File: config.mk
export PLATFORM = ihp-sg13g2
export DESIGN_NAME = board_redraw_seq
export DESIGN_NICKNAME = d
export VERILOG_FILES = /design/src/rtl/tetris_pkg.sv /design/src/rtl/board_cell_palette.sv /design/src/rtl/board_redraw_seq.sv
export SDC_FILE = /design/constraint.sdc
export NUM_CORES = 1
export LEC_CHECK = 0
export ABC_AREA = 1
export BUFFER_PORTS_ARGS = -buffer_cell sg13g2_buf_1
export CAP_MARGIN = 10
export CORE_MARGIN = 24
export CORE_UTILIZATION = 37
export CTS_BUF_LIST = sg13g2_buf_4 sg13g2_buf_8
export DETAILED_ROUTE_END_ITERATION = 6
export PLACE_DENSITY = 0.67
export RECOVER_POWER = 25
export SYNTH_ARGS = -nofsm -noshare
export SYNTH_HDL_FRONTEND = slang
export SYNTH_HIERARCHICAL = 1
export SYNTH_SLANG_ARGS = --single-unit
File: constraint.sdc
create_clock -name CLOCK_50 -period 1.13 [get_ports CLOCK_50]
set_input_delay 0.226 -clock CLOCK_50 [delete_from_list [all_inputs] [get_ports CLOCK_50]]
set_output_delay 0.226 -clock CLOCK_50 [all_outputs]
set_load 0.05 [all_outputs]
File: src/rtl/tetris_pkg.sv
// Shared Tetris playfield constants, piece-code encoding and colour palette.
// Used by the board redraw sequencer, the game logic and the preview renderer.
package tetris_pkg;

    localparam int unsigned COLS = 10;
    localparam int unsigned ROWS = 20;
    localparam int unsigned CELL = 24;

    typedef enum logic [2:0] {
        PIECE_NONE = 3'd0,
        PIECE_I    = 3'd1,
        PIECE_O    = 3'd2,
        PIECE_T    = 3'd3,
        PIECE_S    = 3'd4,
        PIECE_Z    = 3'd5,
        PIECE_J    = 3'd6,
        PIECE_L    = 3'd7
    } piece_t;

    // RRR_GGG_BBB, indexed by piece code
    localparam logic [8:0] PALETTE [8] = '{
        9'h000, 9'h03F, 9'h1F8, 9'h147, 9'h038, 9'h1C0, 9'h007, 9'h1E0
    };

    typedef enum logic [2:0] {
        S_IDLE,
        S_RD,
        S_LAT,
        S_START,
        S_WAIT,
        S_DONE
    } redraw_state_t;

    function automatic logic [8:0] piece_color(input logic [2:0] code);
        return PALETTE[code];
    endfunction

endpackage

File: src/rtl/board_cell_palette.sv
// Combinational piece-code to 9-bit colour lookup.
module board_cell_palette
    import tetris_pkg::*;
(
    input  logic [2:0] code_i,
    output logic [8:0] color_o
);

    always_comb begin
        color_o = piece_color(code_i);
    end

endmodule

File: src/rtl/board_redraw_seq.sv
// Scans the playfield RAM in row-major order and launches one box draw per
// cell at its screen position, waiting for the renderer between cells.
module board_redraw_seq #(
    parameter int unsigned COLS     = tetris_pkg::COLS,
    parameter int unsigned ROWS     = tetris_pkg::ROWS,
    parameter int unsigned CELL     = tetris_pkg::CELL,
    parameter int unsigned ORIGIN_X = 200,
    parameter int unsigned ORIGIN_Y = 0,
    parameter int unsigned ADDR_W   = 8
) (
    input  logic              CLOCK_50,
    input  logic              reset,
    input  logic              redraw,
    output logic [ADDR_W-1:0] cell_addr,
    input  logic [2:0]        cell_data,
    output logic              box_start,
    output logic [9:0]        box_x0,
    output logic [8:0]        box_y0,
    output logic [8:0]        box_color,
    input  logic              box_done,
    output logic              busy,
    output logic              frame_done
);
    import tetris_pkg::*;

    localparam int unsigned COL_W = (COLS > 1) ? $clog2(COLS) : 1;
    localparam int unsigned ROW_W = (ROWS > 1) ? $clog2(ROWS) : 1;

    localparam logic [9:0] X_ORG  = 10'(ORIGIN_X);
    localparam logic [8:0] Y_ORG  = 9'(ORIGIN_Y);
    localparam logic [9:0] X_STEP = 10'(CELL);
    localparam logic [8:0] Y_STEP = 9'(CELL);

    redraw_state_t     state_q, state_d;
    logic [ROW_W-1:0]  row_q, row_d;
    logic [COL_W-1:0]  col_q, col_d;
    logic [9:0]        x_q, x_d;
    logic [8:0]        y_q, y_d;
    logic [ADDR_W-1:0] addr_q, addr_d;
    logic              pend_q, pend_d;
    logic [9:0]        bx_q, bx_d;
    logic [8:0]        by_q, by_d;
    logic [8:0]        bc_q, bc_d;
    logic              start_q, start_d;
    logic              busy_q, busy_d;
    logic              fdone_q, fdone_d;

    logic [8:0]        pal_color;
    logic              last_col, last_row;

    board_cell_palette u_palette (
        .code_i  (cell_data),
        .color_o (pal_color)
    );

    assign last_col = (col_q == COL_W'(COLS - 1));
    assign last_row = (row_q == ROW_W'(ROWS - 1));

    always_comb begin
        state_d = state_q;
        row_d   = row_q;
        col_d   = col_q;
        x_d     = x_q;
        y_d     = y_q;
        addr_d  = addr_q;
        pend_d  = pend_q;
        bx_d    = bx_q;
        by_d    = by_q;
        bc_d    = bc_q;

        if (redraw && state_q != S_IDLE) begin
            pend_d = 1'b1;
        end

        case (state_q)
            S_IDLE: begin
                if (redraw) begin
                    state_d = S_RD;
                    row_d   = '0;
                    col_d   = '0;
                    x_d     = X_ORG;
                    y_d     = Y_ORG;
                    addr_d  = '0;
                end
            end
            S_RD: begin
                state_d = S_LAT;
            end
            S_LAT: begin
                bx_d    = x_q;
                by_d    = y_q;
                bc_d    = pal_color;
                state_d = S_START;
            end
            S_START: begin
                state_d = S_WAIT;
            end
            S_WAIT: begin
                if (box_done) begin
                    if (last_row && last_col) begin
                        state_d = S_DONE;
                    end else begin
                        state_d = S_RD;
                        addr_d  = addr_q + ADDR_W'(1);
                        if (last_col) begin
                            col_d = '0;
                            x_d   = X_ORG;
                            row_d = row_q + ROW_W'(1);
                            y_d   = y_q + Y_STEP;
                        end else begin
                            col_d = col_q + COL_W'(1);
                            x_d   = x_q + X_STEP;
                        end
                    end
                end
            end
            S_DONE: begin
                // A request arriving this very cycle is folded into the restart
                pend_d = 1'b0;
                if (pend_q || redraw) begin
                    state_d = S_RD;
                    row_d   = '0;
                    col_d   = '0;
                    x_d     = X_ORG;
                    y_d     = Y_ORG;
                    addr_d  = '0;
                end else begin
                    state_d = S_IDLE;
                end
            end
            default: begin
                state_d = S_IDLE;
            end
        endcase

        start_d = (state_d == S_START);
        busy_d  = (state_d != S_IDLE);
        fdone_d = (state_d == S_DONE);
    end

    always_ff @(posedge CLOCK_50) begin
        if (reset) begin
            state_q <= S_IDLE;
            row_q   <= '0;
            col_q   <= '0;
            x_q     <= '0;
            y_q     <= '0;
            addr_q  <= '0;
            pend_q  <= 1'b0;
            bx_q    <= '0;
            by_q    <= '0;
            bc_q    <= '0;
            start_q <= 1'b0;
            busy_q  <= 1'b0;
            fdone_q <= 1'b0;
        end else begin
            state_q <= state_d;
            row_q   <= row_d;
            col_q   <= col_d;
            x_q     <= x_d;
            y_q     <= y_d;
            addr_q  <= addr_d;
            pend_q  <= pend_d;
            bx_q    <= bx_d;
            by_q    <= by_d;
            bc_q    <= bc_d;
            start_q <= start_d;
            busy_q  <= busy_d;
            fdone_q <= fdone_d;
        end
    end

    assign cell_addr  = addr_q;
    assign box_start  = start_q;
    assign box_x0     = bx_q;
    assign box_y0     = by_q;
    assign box_color  = bc_q;
    assign busy       = busy_q;
    assign frame_done = fdone_q;

endmodule

File: ihp-sg13g2_excerpts/config.mk
# From ihp-sg13g2/config.mk (excerpt)
# The design's config.mk overrides what is set with ?=.
export DONT_USE_CELLS += \
sg13g2_lgcp_1 \
sg13g2_sighold \
sg13g2_slgcp_1 \
sg13g2_dfrbp_2
export MIN_ROUTING_LAYER    ?= Metal2
export MAX_ROUTING_LAYER    ?= Metal5
File: ihp-sg13g2_excerpts/tech.lef
# From ihp-sg13g2/lef/sg13g2_tech.lef (excerpt)
LAYER Metal1
  TYPE ROUTING ;
  DIRECTION HORIZONTAL ;
  PITCH 0.42 ;
  WIDTH 0.16 ;
END Metal1
LAYER Metal2
  TYPE ROUTING ;
  DIRECTION VERTICAL ;
  PITCH 0.48 ;
  WIDTH 0.20 ;
END Metal2
LAYER Metal3
  TYPE ROUTING ;
  DIRECTION HORIZONTAL ;
  PITCH 0.42 ;
  WIDTH 0.20 ;
END Metal3
LAYER Metal4
  TYPE ROUTING ;
  DIRECTION VERTICAL ;
  PITCH 0.48 ;
  WIDTH 0.20 ;
END Metal4
LAYER Metal5
  TYPE ROUTING ;
  DIRECTION HORIZONTAL ;
  PITCH 0.42 ;
  WIDTH 0.20 ;
END Metal5
# From ihp-sg13g2/lef/sg13g2_stdcell.lef (excerpt)
SITE CoreSite
  CLASS CORE ;
  SIZE 0.48 BY 3.78 ;
END CoreSite
File: ihp-sg13g2_excerpts/setRC.tcl
# From ihp-sg13g2/setRC.tcl (excerpt)
# kohm/um and pF/um, for estimates until the routed wires are extracted.
set_layer_rc -layer Metal2 -resistance 2.53519E-03 -capacitance 1.69121E-04
set_layer_rc -layer Metal3 -resistance 1.54329E-03 -capacitance 1.82832E-04
set_layer_rc -layer Metal4 -resistance 6.31424E-04 -capacitance 1.66454E-04
set_layer_rc -layer Metal5 -resistance 6.84051E-04 -capacitance 8.57431E-05
set_wire_rc -signal -resistance 2.07259E-03 -capacitance 1.73072E-04
set_wire_rc -clock -resistance 2.48603E-03 -capacitance 1.44812E-04
File: ihp-sg13g2_excerpts/cells.lib
/* An excerpt, not the whole library; the values are those that the flow read. It holds, for a
   selection of cell families, the type with the most total area after synthesis of the first run.
   It also covers part of the worst setup path after synthesis of the first run. Some of that path's
   arcs have their delay table, with only the index points near the path's slews and loads. Other
   cells, attributes and tables are omitted. */
/* ihp-sg13g2/lib/sg13g2_stdcell_typ_1p20V_25C.lib */
library (sg13g2_stdcell_typ_1p20V_25C) {
  delay_model : table_lookup;
  capacitive_load_unit (1,pf);
  leakage_power_unit : "1pW";
  time_unit : "1ns";
  voltage_unit : "1V";
  nom_temperature : 25;
  nom_voltage : 1.2;
  operating_conditions (sg13g2_stdcell_typ_1p20V_25C) {
    process : 1;
    temperature : 25;
    voltage : 1.2;
  }
  lu_table_template (TIMING_DELAY_7x7ds1) {
    variable_1 : input_net_transition;
    variable_2 : total_output_net_capacitance;
  }
  cell (sg13g2_a21oi_1) {
    area : 9.072;
    cell_leakage_power : 114.477;
    pin (Y) {
      direction : "output";
      function : "!((A1*A2)+B1)";
    }
    pin (A1) {
      direction : "input";
      capacitance : 0.00301392;
      rise_capacitance : 0.00298592;
      fall_capacitance : 0.00304192;
    }
    pin (A2) {
      direction : "input";
      capacitance : 0.00304949;
      rise_capacitance : 0.00309582;
      fall_capacitance : 0.00300316;
    }
    pin (B1) {
      direction : "input";
      capacitance : 0.00287829;
      rise_capacitance : 0.0029488;
      fall_capacitance : 0.00280779;
    }
  }
  cell (sg13g2_a21oi_2) {
    area : 14.5152;
    pin (Y) {
      direction : "output";
      function : "!((A1*A2)+B1)";
      timing () {
        related_pin : "A1";
        timing_sense : negative_unate;
        timing_type : combinational;
        cell_rise (TIMING_DELAY_7x7ds1) {
          index_1 ("0.0186, 0.0966, 0.174");
          index_2 ("0.001, 0.0468, 0.078");
          values ( \
            "0.0426892, 0.17852, 0.269002", \
            "0.0672979, 0.210893, 0.301835", \
            "0.0802396, 0.238021, 0.330107" \
          );
        }
      }
    }
    pin (A1) {
      direction : "input";
      capacitance : 0.00581304;
      rise_capacitance : 0.00575811;
      fall_capacitance : 0.00586796;
    }
    pin (A2) {
      direction : "input";
      capacitance : 0.00608028;
      rise_capacitance : 0.00617136;
      fall_capacitance : 0.0059892;
    }
    pin (B1) {
      direction : "input";
      capacitance : 0.00564011;
      rise_capacitance : 0.00578165;
      fall_capacitance : 0.00549856;
    }
  }
  cell (sg13g2_buf_16) {
    area : 45.36;
    pin (X) {
      direction : "output";
      function : "A";
      timing () {
        related_pin : "A";
        timing_sense : positive_unate;
        timing_type : combinational;
        cell_rise (TIMING_DELAY_7x7ds1) {
          index_1 ("0.0186, 0.0966, 0.174");
          index_2 ("0.001, 0.3744");
          values ( \
            "0.0559696, 0.129942", \
            "0.09361, 0.168776", \
            "0.118026, 0.195208" \
          );
        }
      }
    }
    pin (A) {
      direction : "input";
      capacitance : 0.0170499;
      rise_capacitance : 0.0173358;
      fall_capacitance : 0.016764;
    }
  }
  cell (sg13g2_dfrbpq_1) {
    area : 48.9888;
    cell_leakage_power : 510.516;
    pin (Q) {
      direction : "output";
      function : "IQ";
    }
    pin (CLK) {
      direction : "input";
      capacitance : 0.00276968;
      rise_capacitance : 0.00296935;
      fall_capacitance : 0.00253673;
    }
    pin (D) {
      direction : "input";
      capacitance : 0.00141962;
      rise_capacitance : 0.00140953;
      fall_capacitance : 0.00142972;
    }
    pin (RESET_B) {
      direction : "input";
      capacitance : 0.00508666;
      rise_capacitance : 0.00509659;
      fall_capacitance : 0.00507838;
    }
    ff (IQ,IQN) {
      clear : "RESET_B'";
      clocked_on : "CLK";
      next_state : "D";
    }
  }
  cell (sg13g2_nand2_1) {
    area : 7.2576;
    cell_leakage_power : 81.2456;
    pin (Y) {
      direction : "output";
      function : "!(A*B)";
    }
    pin (A) {
      direction : "input";
      capacitance : 0.00288593;
      rise_capacitance : 0.00292764;
      fall_capacitance : 0.00284422;
    }
    pin (B) {
      direction : "input";
      capacitance : 0.00297812;
      rise_capacitance : 0.00309603;
      fall_capacitance : 0.0028602;
    }
  }
  cell (sg13g2_nand3_1) {
    area : 9.072;
    pin (Y) {
      direction : "output";
      function : "!(A*B*C)";
      timing () {
        related_pin : "B";
        timing_sense : negative_unate;
        timing_type : combinational;
        cell_fall (TIMING_DELAY_7x7ds1) {
          index_1 ("0.0186, 0.0966, 0.174");
          index_2 ("0.001, 0.0234");
          values ( \
            "0.0533148, 0.188643", \
            "0.0793009, 0.223065", \
            "0.0964369, 0.254611" \
          );
        }
      }
    }
    pin (A) {
      direction : "input";
      capacitance : 0.00287977;
      rise_capacitance : 0.00291574;
      fall_capacitance : 0.0028438;
    }
    pin (B) {
      direction : "input";
      capacitance : 0.00300949;
      rise_capacitance : 0.00311491;
      fall_capacitance : 0.00290407;
    }
    pin (C) {
      direction : "input";
      capacitance : 0.00297917;
      rise_capacitance : 0.00310025;
      fall_capacitance : 0.00285809;
    }
  }
  cell (sg13g2_nor2b_2) {
    area : 12.7008;
    pin (Y) {
      direction : "output";
      function : "!(A+!B_N)";
      timing () {
        related_pin : "B_N";
        timing_sense : positive_unate;
        timing_type : combinational;
        cell_rise (TIMING_DELAY_7x7ds1) {
          index_1 ("0.0186, 0.0966, 0.174");
          index_2 ("0.001, 0.0468, 0.078");
          values ( \
            "0.0785573, 0.213982, 0.30378", \
            "0.116584, 0.252127, 0.34221", \
            "0.14183, 0.278166, 0.368214" \
          );
        }
      }
    }
    pin (A) {
      direction : "input";
      capacitance : 0.00567165;
      rise_capacitance : 0.00582798;
      fall_capacitance : 0.00551533;
    }
    pin (B_N) {
      direction : "input";
      capacitance : 0.00268047;
      rise_capacitance : 0.00272502;
      fall_capacitance : 0.00263592;
    }
  }
}
======== Word-level counts from Yosys, hierarchy flattened ========
Memories as Yosys holds them, arrays and structs flattened. A register that Yosys moved wholly into a read port is not among the register bits.
Cells that the tools add are included.
word-level totals
  bits in read-only memories .............. 72
  output and inout port bits .............. 39
  memories kept ........................... 1
  RAM bits ................................ 0
  flip-flop bits (word level) ............. 62
  word-level logic and storage cells ...... 77
  latch bits .............................. 0
memories
  memory           words  width  read ports  clocked after Yosys merged registers in  write ports  RTL line          text
  (no name shown)  8      9      1           1                                        0            tetris_pkg.sv:35  return PALETTE[code];
operators by class
  eq/ne operators ......................... 14
  shift-type cells ........................ 0
  bitwise operators ....................... 1
  mux-type cells .......................... 34
  add/sub/neg operators ................... 5
  div/mod/pow operators ................... 0
  reductions and logical operators ........ 10
  magnitude comparators ................... 0
  multiply operators ...................... 0
operator list
  kind                                                                   count
  10-bit 2-to-1 mux                                                      5
  9-bit 2-to-1 mux                                                       5
  8-bit 2-to-1 mux                                                       4
  10-bit one-hot mux with 3 select lines                                 1
  9-bit one-hot mux with 3 select lines                                  1
  5-bit 2-to-1 mux                                                       5
  8-bit one-hot mux with 3 select lines                                  1
  4-bit 2-to-1 mux                                                       5
  3-bit one-hot mux with 6 select lines                                  1
  5-bit one-hot mux with 3 select lines                                  1
  4-bit one-hot mux with 3 select lines                                  1
  10-bit by 5-bit adder with 10-bit output, second input constant        1
  2-bit inequality test, second input constant                           5
  9-bit by 5-bit adder with 9-bit output, second input constant          1
  3-bit by 2-bit equality test with 1-bit output, second input constant  3
  3-bit equality test, second input constant                             3
  3-bit 2-to-1 mux                                                       3
  3-bit nonzero test                                                     3
  8-bit by 1-bit adder with 8-bit output, second input constant          1
  6-bit AND reduction                                                    1
  5-bit by 1-bit adder with 5-bit output, second input constant          1
  5-bit equality test, second input constant                             1
  5-bit AND reduction                                                    1
  4-bit by 1-bit adder with 4-bit output, second input constant          1
  8 further kinds                                                        9

======== Longest topological paths before layout ========
Gate-level depths: netlist of the first run.
  word-level depth ........................ 6
  depth in mapped cells ................... 10
  gate-level depth less buffers ........... 9

======== Hierarchy ========
The synthesis of the first run kept the hierarchy.
modules (own cells, without submodules)
  module              area an instance (um2)  instances  cells an instance
  board_redraw_seq    5537.5                  1          374
  board_cell_palette  183.3                   1          21

======== Worst setup path before layout of the first run ========
No wires, ideal clock.
  path type ............................... reg-to-reg
  start point ............................. register state_q[0]
  end point ............................... register x_q[9]
  setup slack ............................. -13 ps
  stages on the path, launching flop included .. 10
  buffers on the path ..................... 2
  data arrival time ....................... 1016 ps
  clock period less this slack ............ 1143 ps
  required time ........................... 1004 ps
  cells stage by stage .................... dfrbpq_1 inv_4 nor2_2 nand3_1 a21oi_2 nor2b_2 buf_8 buf_16 nand3_1 a21oi_1
on the way
  cells in the longest elaborated chain, start to end .. 3
  elaborated cells between the ends (all ways) .. 10
  those cells by class .................... 6 x eq/ne; 1 x mux; 3 x reduce/logical
ends and longest elaborated chain
  what                                                                          RTL line                 text
  from (decl)                                                                   board_redraw_seq.sv:34   redraw_state_t state_q, state_d;
  from (signal assigned)                                                        board_redraw_seq.sv:157  state_q <= state_d;
  3-bit equality test / 3-bit zero test (equally long branches)                 board_redraw_seq.sv:75   case (state_q)
  2-bit inequality test (no line) / 3-bit nonzero test (equally long branches)  n/a
  5-bit AND reduction (no line)                                                 n/a
  to (signal assigned)                                                          board_redraw_seq.sv:146  x_q <= '0;
  to (signal assigned)                                                          board_redraw_seq.sv:160  x_q <= x_d;
  to (decl)                                                                     board_redraw_seq.sv:37   logic [9:0] x_q, x_d;
Parallel ways exist; a longest one is shown, timed or not.
A chain may end at the register's enable or synchronous reset.

======== Final worst setup path of the first run ========
  start point ............................. register state_q[0]
  end point ............................... register x_q[8]
Same word-level chain as after synthesis.

======== Cells and area after synthesis of the first run, for the excerpt's cell types ========
cells by type
  library cell                   count  area (um2)
  dfrbpq_1                       59     2890.3
  a21oi_1                        65     589.7
  nand2_1                        68     493.5
  nand3_1                        17     154.2
  buf_16                         1      45.4
  a21oi_2                        1      14.5
  nor2b_2                        1      12.7
  types not in the excerpt (24)  183    1520.5
  all cells                      395    5720.8

======== Worst setup path after synthesis of the first run, arc by arc ========
No wires, ideal clock.
launch
  path type ............................... reg-to-reg
  clock arrival at the launching flip-flop .. 0.0000 ns
arc by arc
  library cell  pins    edge in and out  input slew (ns)  output load (pF)  cell delay (ns)  arrival at the output (ns)
  dfrbpq_1      CLK->Q  rise->rise       0.0000           0.0141            0.1855           0.1855
  inv_4         A->Y    rise->fall       0.0676           0.0140            0.0366           0.2221
  nor2_2        B->Y    fall->rise       0.0251           0.0091            0.0578           0.2800
  nand3_1       B->Y    rise->fall       0.0564           0.0112            0.1295           0.4094
  a21oi_2       A1->Y   fall->rise       0.1173           0.0304            0.1654           0.5748
  nor2b_2       B_N->Y  rise->rise       0.1521           0.0087            0.1576           0.7324
  buf_8         A->X    rise->rise       0.0624           0.0438            0.0940           0.8264
  buf_16        A->X    rise->rise       0.0368           0.0303            0.0706           0.8970
  nand3_1       A->Y    rise->fall       0.0224           0.0030            0.0576           0.9546
  a21oi_1       A1->Y   fall->rise       0.0559           0.0014            0.0617           1.0163
end of the path
  data arrival time ....................... 1.0163 ns
  required time ........................... 1.0038 ns
  setup slack ............................. -0.0125 ns

==> results of run 1 <==
[layout by cell type (no fill, tap or decap), types with 4 or more instances in the layout]
cell type,netlist,layout
buf_1,21,100
tiehi,1,59
inv_1,46,57
dfrbpq_1,59,56
a21oi_1,65,43
nand2_1,68,41
nand2_2,3,30
o21ai_1,29,29
nor2_1,29,24
a21oi_2,1,23
buf_8,3,21
nand3_1,17,17
buf_2,3,17
nor3_1,12,11
nor2_2,3,8
inv_2,4,6
tielo,1,6
nand4_1,5,5
nand2b_1,4,4
[worst max-delay path: stages (launching register included)]
cell and delay, ns:
dfrbpq_2 0.20, inv_4 0.04, nor2_2 0.08, nand3_1 0.13
a21oi_2 0.12, nor2b_2 0.16, buf_8 0.11, buf_16 0.08
nand3_1 0.07, a21oi_1 0.07
[synth_stat cells (4+ instances only)]
| cell type | n |
|---|---|
| o21ai_1 | 29 |
| dfrbpq_1 | 59 |
| nand2_1 | 68 |
| nand3_1 | 17 |
| nand4_1 | 5 |
| a21oi_1 | 65 |
| nor2b_1 | 4 |
| buf_1 | 21 |
| nor2_1 | 29 |
| inv_1 | 46 |
| nand2b_1 | 4 |
| nor3_1 | 12 |
| inv_2 | 4 |
[registers in the layout (all words and copies together) (netlist names)]
| signal | cells |
|---|---|
| state_q | 3 |
| busy | 1 |
| box_start | 1 |
| box_y0 | 6 |
| box_x0 | 7 |
| pend_q | 1 |
| box_color | 9 |
| row_q | 5 |
| col_q | 4 |
| y_q | 6 |
| frame_done | 1 |
| x_q | 7 |
| cell_addr | 8 |
[cell families (layout without fill, tap and decap cells)]
family / Yosys count / count (layout) / share of synthesized area
other: 2 / 65 / 0.002537
flip-flops: 59 / 59 / 0.5052
buffers and inverters: 80 / 209 / 0.1056
AO/OA/AOI/OAI: 97 / 97 / 0.1564
XOR/XNOR: 5 / 5 / 0.01269
AND/OR/NAND/NOR: 152 / 152 / 0.2176
[routing by layer]
metal   vias to the layer above  wire (um)  track usage
Metal3                       49       4924      0.08449
Metal1                     1627          -            -
Metal4                        0        209            0
Metal5                        -          0            0
Metal2                     1285       6226       0.1273
[worst paths after layout]
kind / slack [ns] / to
worst max-delay path: -0.05 / x_q[8]
worst min-delay path: 0.21 / pend_q
worst max register to register: -0.05 / x_q[8]
worst min register to register: 0.28 / box_color[8]
[through the flow]
| step | util | setup WS, ns | total power, mW |
|---|---|---|---|
| 2_1_floorplan | - | -0.01006 | 3.627 |
| 3_3_place_gp | 0.4504 | -0.08424 | 3.817 |
| 3_5_place_dp | 0.4504 | -0.1064 | 3.833 |
| 4_1_cts | 0.4836 | -0.0004433 | 5.621 |
| 5_1_grt | 0.5138 | -0.09925 | 5.975 |
| 6_report | 0.5138 | -0.05268 | 5.738 |
[power by group]
group | switching (mW) | total [mW] | internal, mW
registers | 0.0440 | 3.05 | 3.00
clock network | 0.666 | 1.77 | 1.11
logic | 0.578 | 0.919 | 0.340
total | 1.29 | 5.74 | 4.45
[repair_timing]
| item | 4_1_cts | 5_1_grt |
|---|---|---|
| endpoints found under the hold margin | 0 | 0 |
| setup buffers | 0 | 16 |
| pin swaps | 0 | 30 |
| resized for setup | 6 | 71 |
| setup endpoints to repair | 23 | 31 |
[area by class of cell]
class                   count  area [sq um]  area share
clock buffers              17         391.9     0.05073
clock inverters            15         81.65     0.01057
inverters                  52         323.0     0.04180
multi-input cells         254          2459      0.3182
flip-flops and latches     59          2896      0.3748
tie cells                  65         471.7     0.06106
repair buffers            125          1103      0.1428
==> metrics, run 1 <==
outcome=finished with violations; failing checks=max-fanout violations, negative setup slack; P per Cell Area=742.8 mW/mm^2; clk_skew=0.003360 ns; Ys Warns=4; Syn-to-layout area delta=35.05%; Clock transition at path regs=0.03 ns; Sink Count=59; Hold Path Depth=4; Synth area leaders=dfrbpq_1 51%, a21oi_1 10%, nand2_1 8.6%; Worst-Skew Late Latency=0.33 ns; RD Place Congestion=0.4785; worst vdd rail ir drop=0.03712 V; post-route cell area=0.007726 sq mm; drt first pass iters=4; Netlist Area Pre-Place=0.005721 sq mm; share of layout cells above drive strength 1=0.2027; Vias=2961; post-synth cell types=31; endpoints failing setup=21; effective utilization at floorplan=0.3804; CP endpoint kind=flop; Hold Slack=0.2109 ns; RSZ-0062 raised after global routing=yes; CP Launch Point=state_q[0]; Core Rows=32; post-DP HPWL=8389 um; largest net degree at the start of global routing=17; WL/cell=19.35 um; number of I/O port buffers=39; crit path DAT=1.39 ns; Required @ worst endpoint=1.34 ns; total grt overflow=0; Leak Pwr=492.4 nW; drt initial violations=131; Boundary Pins=46; CTS tree=done; fill cell count=894; Die Y=172.3 um; Yosys top cell by area=dfrbpq_1; NumNets Final=581; Non-Filler Instances=587; die width=172.3 um; Hold Startpoint=redraw; CP Launch Type=flop; Mapped Avg Cell Area=14.48 sq um; Worst Reg-to-Reg Cells=9; final period utilization=1.047; full die area=0.02970 sq mm; measured slew at the worst slew-check pin=0.2516 ns; Fmax=845.5 MHz; critical path class=reg -> reg; max_cap viols=0; share of the synthesized area in the top cell type=0.5052; vias per cell=5.044; Final Hold Vio Count=0; # DRC=0; tap cells=0; Main synth FF type=dfrbpq_1; Total Wirelength=11360 um; Synth Instances=395; min Tclk post-route=1.183 ns; initial antenna violation count=0; hold_buf cts=0; final worst slack=-0.05268 ns; Tot GR Track Use=0.05177; Worst R2R Start=state_q[0]; H-tree levels=4; Slew Limit Fails=0; Core Footprint=0.01504 sq mm; vias in the first global route=2976; CTS Buf Count=17; Clock Path Buffers=2; root buffer cell=buf_4; Antenna Nets Post-Route=0; Hold/Removal Path Class=in -> reg; Yosys reg bits=59; Relative slew margins=0.8996; Setup Total Neg Slack=-0.4722 ns; Seq/Total Area, Yosys=0.5052; Inserted Diodes=0; dpl cells=540; Cell Area, Placed=0.006773 sq mm; max-fanout violation count=1; first-pass GRT wire length=17430 um; Crit Path Max Fanout=8
(Power assumes the default switching activity.)
==> inputs of run 2 (changes only) <==
--- a/config.mk
+++ b/config.mk
@@ -7,13 +7,10 @@
 export LEC_CHECK = 0
 export ABC_AREA = 1
 export BUFFER_PORTS_ARGS = -buffer_cell sg13g2_buf_1
-export CAP_MARGIN = 10
 export CORE_MARGIN = 24
 export CORE_UTILIZATION = 37
 export CTS_BUF_LIST = sg13g2_buf_4 sg13g2_buf_8
 export DETAILED_ROUTE_END_ITERATION = 6
-export PLACE_DENSITY = 0.67
-export RECOVER_POWER = 25
 export SYNTH_ARGS = -nofsm -noshare
 export SYNTH_HDL_FRONTEND = slang
 export SYNTH_HIERARCHICAL = 1
==> run 2 against run 1 <==
Effect of this change: the flow still finishes with violations (max-fanout violations, negative setup slack); total power is 2.9% lower; final cell count is 4.9% lower; global-route usage is 0.36 points lower; sequential power hardly changed; flip-flop and latch count stayed put; critical path type unchanged; clock power is 5% lower; maximum frequency is 3.6% higher.
==> metrics, run 2 (synthesized netlist as in run 1, its figures left out) <==
CP Cell Sequence=inv_4, nor2_2, nand3_1, a21oi_2, nor2b_2, buf_8, buf_16, nand3_1, a21oi_1 (unchanged); RSZ-0062 raised after global routing=yes (unchanged); drt initial violations=141 (was 131); measured slew at the worst slew-check pin=0.2324 ns (was 0.2516 ns); outcome=finished with violations (unchanged); Total Wirelength=10340 um (was 11360 um); max_cap viols=0 (unchanged); Antenna Nets Post-Route=0 (unchanged); crit path DAT=1.34 ns (was 1.39 ns); critical path's top delay family=simple AND/OR/NAND/NOR gates (unchanged); Clock Path Buffers=2 (unchanged); CTS Buf Count=17 (unchanged); hold_buf cts=0 (unchanged); Core Footprint=0.01504 sq mm (unchanged); most frequent cells in the layout=85 x buf_1, 59 x tiehi, 58 x nand2_1 (was 100 x buf_1, 59 x tiehi, 57 x inv_1); Vias=2811 (was 2961); vias in the first global route=2860 (was 2976); Worst-Skew Late Latency=0.33 ns (about the same); Sink Count=59 (unchanged); Crit Path Max Fanout=7 (was 8); full die area=0.02970 sq mm (unchanged); final period utilization=1.010 (was 1.047); min Tclk post-route=1.141 ns (was 1.183 ns); P per Cell Area=756.1 mW/mm^2 (was 742.8 mW/mm^2); Final Hold Vio Count=0 (unchanged); number of I/O port buffers=39 (unchanged); cell with the most instances on the worst path=nand3_1 (unchanged); cell with the largest stage delay on the worst path=dfrbpq_2 (unchanged); Hold Path Depth=4 (unchanged); # DRC=0 (unchanged); Die Y=172.3 um (unchanged); post-DP HPWL=8112 um (was 8389 um); Hold/Removal Path Class=in -> reg (unchanged); worst vdd rail ir drop=0.01131 V (was 0.03712 V); Required @ worst endpoint=1.33 ns (was 1.34 ns); Buffers & Inverters on Critical Path=3 (unchanged); initial antenna violation count=0 (unchanged); endpoints failing setup=2 (was 21); commonest non-fill, non-tap cell in the layout=buf_1 (unchanged); share of layout cells above drive strength 1=0.1523 (was 0.2027); Slew Limit Fails=0 (unchanged); CP Launch Type=flop (unchanged); Largest register FFs=9 (unchanged); Syn-to-layout area delta=28.77% (was 35.05%); Leak Pwr=505.0 nW (was 492.4 nW); Boundary Pins=46 (unchanged); vias per cell=5.038 (was 5.044); Tot GR Track Use=0.04817 (was 0.05177); CP Depth=9 (unchanged); post-route cell area=0.007366 sq mm (was 0.007726 sq mm); NumNets Final=562 (was 581); Fmax=876.3 MHz (was 845.5 MHz); critical path class=reg -> reg (unchanged); Worst Reg-to-Reg Cells=9 (unchanged); die width=172.3 um (unchanged); drt first pass iters=4 (unchanged); CTS tree=done (unchanged); effective utilization at floorplan=0.3804 (unchanged); RD Place Congestion=0.4884 (was 0.4785); largest net degree at the start of global routing=17 (unchanged); tap cells=0 (unchanged); fill cell count=934 (was 894); post-place setup slack=-0.1026 ns (was -0.1064 ns); Inserted Diodes=0 (unchanged); H-tree levels=4 (unchanged); root buffer cell=buf_4 (unchanged); Relative slew margins=0.9073 (was 0.8996); first-pass GRT wire length=16290 um (was 17430 um); failing checks=max-fanout violations, negative setup slack (unchanged); clk_skew=0.004244 ns (was 0.003360 ns); Clock transition at path regs=0.03 ns (about the same); total grt overflow=0 (unchanged); CP endpoint kind=flop (unchanged); max-fanout violation count=1 (unchanged); final worst slack=-0.01120 ns (was -0.05268 ns); Crit path largest cell delay=0.20 ns (about the same); Cell Area, Placed=0.006673 sq mm (was 0.006773 sq mm); WL/cell=18.53 um (was 19.35 um); Core Rows=32 (unchanged)
==> run 2: cell types whose count changed in the layout (fill, tap and decap cells not counted), sizes merged <==
cell  change
inv      -10
buf      -19
==> run 2: per-layer routing <==
layer,part of all wire,routed length (um),vias to the layer above,track usage
Metal4,0.012,119,0,0
Metal2,0.54,5570,1198,0.1155
Metal1,-,-,1577,-
Metal5,0,0,-,0
Metal3,0.45,4650,36,0.08091
==> run 2: area by class of cell <==
class / instances / area (sq um) / area share
Clock buffer: 17 / 391.9 / 0.05320
Clock inverter: 5 / 27.22 / 0.003695
Timing Repair Buffer: 106 / 929.0 / 0.1261
Sequential cell: 59 / 2898 / 0.3934
Inverter: 52 / 321.1 / 0.04360
Multi-Input combinational cell: 254 / 2328 / 0.3160
Tie cell: 65 / 471.7 / 0.06404
==> run 2: metrics by stage <==
stage	total power, mW	hold slack (ns)	setup TNS (ns)	cells	utilization
5_1_grt	5.800	0.2196	-0.6048	558	0.4899
4_1_cts	5.516	0.1913	-0.02470	551	0.4730
6_report	5.570	0.2225	-0.01936	558	0.4899
3_3_place_gp	3.781	0.2738	-1.325	529	0.4438
2_1_floorplan	3.627	0.2834	-0.01192	458	-
3_5_place_dp	3.790	0.2764	-1.831	529	0.4438
==> run 2: repair_timing <==
item                       4_1_cts  5_1_grt
resized for setup                4       38
setup endpoints to repair       10       30
pin swaps                        0        8
setup buffers                    0        7
cloned                           0        0
==> run 2: worst register-to-register path: cells and delay by family, from the launching register on <==
| family | cells | stage delay (ns) |
|---|---|---|
| AOI/OAI and AO/OA | 2 | 0.18 |
| and+or+nand+nor | 4 | 0.43 |
| buffers and inverters | 3 | 0.22 |
| DFF | 1 | 0.20 |
==> run 2: path summary, 6_finish.rpt <==
path	slack [ns]	endpoint	startpoint
max	-0.01	x_q[9]	state_q[0]
min	0.22	pend_q	redraw
max reg2reg	-0.01	x_q[9]	state_q[0]
min reg2reg	0.28	box_color[4]	box_color[4]
==> run 2: where the power goes <==
group | internal [mW] | switching (mW)
Sequential | 3.00 | 0.0404
Combinational | 0.306 | 0.535
Clock | 1.08 | 0.607
Total | 4.39 | 1.18
==> inputs of run 3 (changes only) <==
--- a/config.mk
+++ b/config.mk
@@ -7,7 +7,6 @@
 export LEC_CHECK = 0
 export ABC_AREA = 1
 export BUFFER_PORTS_ARGS = -buffer_cell sg13g2_buf_1
-export CORE_MARGIN = 24
 export CORE_UTILIZATION = 37
 export CTS_BUF_LIST = sg13g2_buf_4 sg13g2_buf_8
 export DETAILED_ROUTE_END_ITERATION = 6
==> constraint.sdc (replaced) <==
create_clock -name CLOCK_50 -period 1.4 [get_ports CLOCK_50]
set_input_delay 0.28 -clock CLOCK_50 [delete_from_list [all_inputs] [get_ports CLOCK_50]]
set_output_delay 0.28 -clock CLOCK_50 [all_outputs]
set_load 0.05 [all_outputs]
==> run 3 against run 2 <==
Effect of this change: the run ends with max-fanout violations unresolved; first-iteration DRC count increased by 32%; final area decreased by 6.6%; total power decreased by 22%; sequential power decreased by 19%; clock skew about the same; core utilization decreased by 3.1 points; count of clock-buffer cells in the layout unchanged; largest power group unchanged; largest cell class unchanged; maximum frequency decreased by 9.0%; flip-flop and latch count unchanged; final cell count decreased by 5.4%.
==> metrics, run 3 (synthesized netlist as in run 1, its figures left out) <==
WL/cell=18.30 um (was 18.53 um); clk_skew=0.003871 ns (was 0.004244 ns); total power=4.364 mW (was 5.570 mW); CP Launch Type=flop (unchanged); Setup Total Neg Slack=0 ns (was -0.01936 ns); critical path's top delay family=simple AND/OR/NAND/NOR gates (unchanged); Buffers & Inverters on Critical Path=1 (was 3); Syn-to-layout area delta=20.23% (was 28.77%); most frequent cells in the layout=70 x buf_1, 68 x nand2_1, 65 x a21oi_1 (was 85 x buf_1, 59 x tiehi, 58 x nand2_1); Antenna Nets Post-Route=0 (unchanged); Tot GR Track Use=0.05519 (was 0.04817); CP Cell Sequence=nand2_1, nor3_1, nand2_1, a21oi_1, nor2b_2, buf_1, a21oi_1, nor2b_1 (was inv_4, nor2_2, nand3_1, a21oi_2, nor2b_2, buf_8, buf_16, nand3_1, a21oi_1); P per Cell Area=634.5 mW/mm^2 (was 756.1 mW/mm^2); effective utilization at floorplan=0.3819 (was 0.3804); # DRC=0 (unchanged); GRT Metal2 Usage=0.1389 (was 0.1155); critical path class=reg -> reg (unchanged); CP endpoint kind=flop (unchanged); drt first pass iters=4 (unchanged); Relative slew margins=0.8975 (was 0.9073); cell with the largest stage delay on the worst path=dfrbpq_1 (was dfrbpq_2); Crit Path Max Fanout=7 (unchanged); CTS Buf Count=17 (unchanged); full die area=0.02539 sq mm (was 0.02970 sq mm); Required @ worst endpoint=1.61 ns (was 1.33 ns); post-route cell area=0.006878 sq mm (was 0.007366 sq mm); failing checks=max-fanout violations (was max-fanout violations, negative setup slack); Largest register FFs=9 (unchanged); Worst-Skew Late Latency=0.33 ns (about the same); Total Wirelength=9664 um (was 10340 um); RSZ-0062 raised after global routing=no (was yes); first-pass GRT wire length=16280 um (was 16290 um); tap cells=0 (unchanged); number of I/O port buffers=39 (unchanged); Hold/Removal Path Class=in -> reg (unchanged); drt initial violations=186 (was 141); RD Place Congestion=0.4785 (was 0.4884); Metal4 Usage GRT=0 (unchanged); Inserted Diodes=0 (unchanged); largest net degree at the start of global routing=17 (unchanged); max-fanout violation count=1 (unchanged); Crit path largest cell delay=0.21 ns (was 0.20 ns); NumNets Final=532 (was 562); final period utilization=0.8958 (was 1.010); worst vdd rail ir drop=0.01064 V (was 0.01131 V); Vias=2702 (was 2811); min Tclk post-route=1.254 ns (was 1.141 ns); initial antenna violation count=0 (unchanged); vias per cell=5.117 (was 5.038); Clock transition at path regs=0.03 ns (about the same); Leak Pwr=529.3 nW (was 505.0 nW); commonest non-fill, non-tap cell in the layout=buf_1 (unchanged); Boundary Pins=46 (unchanged); Fmax=797.4 MHz (was 876.3 MHz); die width=159.3 um (was 172.3 um); Metal3 GRT Util=0.08787 (was 0.08091); fill cell count=927 (was 934); share of layout cells above drive strength 1=0.07008 (was 0.1523); endpoints failing setup=0 (was 2); Die Y=159.3 um (was 172.3 um); measured slew at the worst slew-check pin=0.2571 ns (was 0.2324 ns); total grt overflow=0 (unchanged); Sink Count=59 (unchanged); crit path DAT=1.46 ns (was 1.34 ns); hold_buf cts=0 (unchanged); H-tree levels=4 (unchanged); Clock Path Buffers=2 (unchanged); Final Core Density=0.4592 (was 0.4899); max_cap viols=0 (unchanged); Core Rows=32 (unchanged); Cell Area, Placed=0.006456 sq mm (was 0.006673 sq mm); vias in the first global route=2734 (was 2860); CTS tree=done (unchanged); Slew Limit Fails=0 (unchanged); gr busiest metal=Metal2 (unchanged); root buffer cell=buf_4 (unchanged); Final Hold Vio Count=0 (unchanged); Core Footprint=0.01498 sq mm (was 0.01504 sq mm); outcome=finished with violations (unchanged); post-DP HPWL=7576 um (was 8112 um)
-- run 3: final cells by class --
type | instances | area (sq um) | share of cell area
flip-flops and latches | 59 | 2890 | 0.4202
inverters | 52 | 308.4 | 0.04484
repair buffers | 76 | 577.0 | 0.08388
multi-input cells | 254 | 2212 | 0.3216
clock inverters | 5 | 27.22 | 0.003957
tie cells | 65 | 471.7 | 0.06858
clock buffers | 17 | 391.9 | 0.05698
-- run 3: worst register-to-register path: stages, from the launching register on --
cell	delay, ns
dfrbpq_1	0.21
nand2_1	0.11
nor3_1	0.15
nand2_1	0.10
a21oi_1	0.14
nor2b_2	0.08
buf_1	0.14
a21oi_1	0.10
nor2b_1	0.10
-- run 3: power by group --
part,internal [mW],switching (mW)
Clock,0.869,0.492
Combinational,0.147,0.393
Sequential,2.42,0.0385
-- run 3: routing by layer --
layer / part of all wire / wire [um] / vias to the layer above
Metal1: - / - / 1518
Metal2: 0.54 / 5223 / 1148
Metal3: 0.44 / 4243 / 34
Metal4: 0.020 / 195 / 2
Metal5: 0.00010 / 1 / -
-- run 3: worst paths after layout --
kind,start,to,slack [ns],cells after the start
min,reset,col_q[1],0.17,2
max,row_q[1],cell_addr[6],0.15,8
max reg2reg,row_q[1],cell_addr[6],0.15,8
min reg2reg,box_color[2],box_color[2],0.28,2
-- run 3: what timing repair did --
| item | 4_1_cts | 5_1_grt |
|---|---|---|
| setup endpoints to repair | 0 | 7 |
| resized for setup | 0 | 2 |
| setup buffers | 0 | 0 |
-- run 3: through the flow --
| step | hold WS [ns] | worst slack [ns] | cells |
|---|---|---|---|
| final | 0.1693 | 0.1459 | 528 |
| after CTS | 0.1590 | 0.1261 | 528 |
| after detailed placement | 0.2781 | 0.02928 | 506 |
| after global placement | 0.2735 | 0.09135 | 506 |
| after floorplan | 0.2834 | 0.2199 | 458 |
| after global routing | 0.1662 | 0.0005016 | 528 |
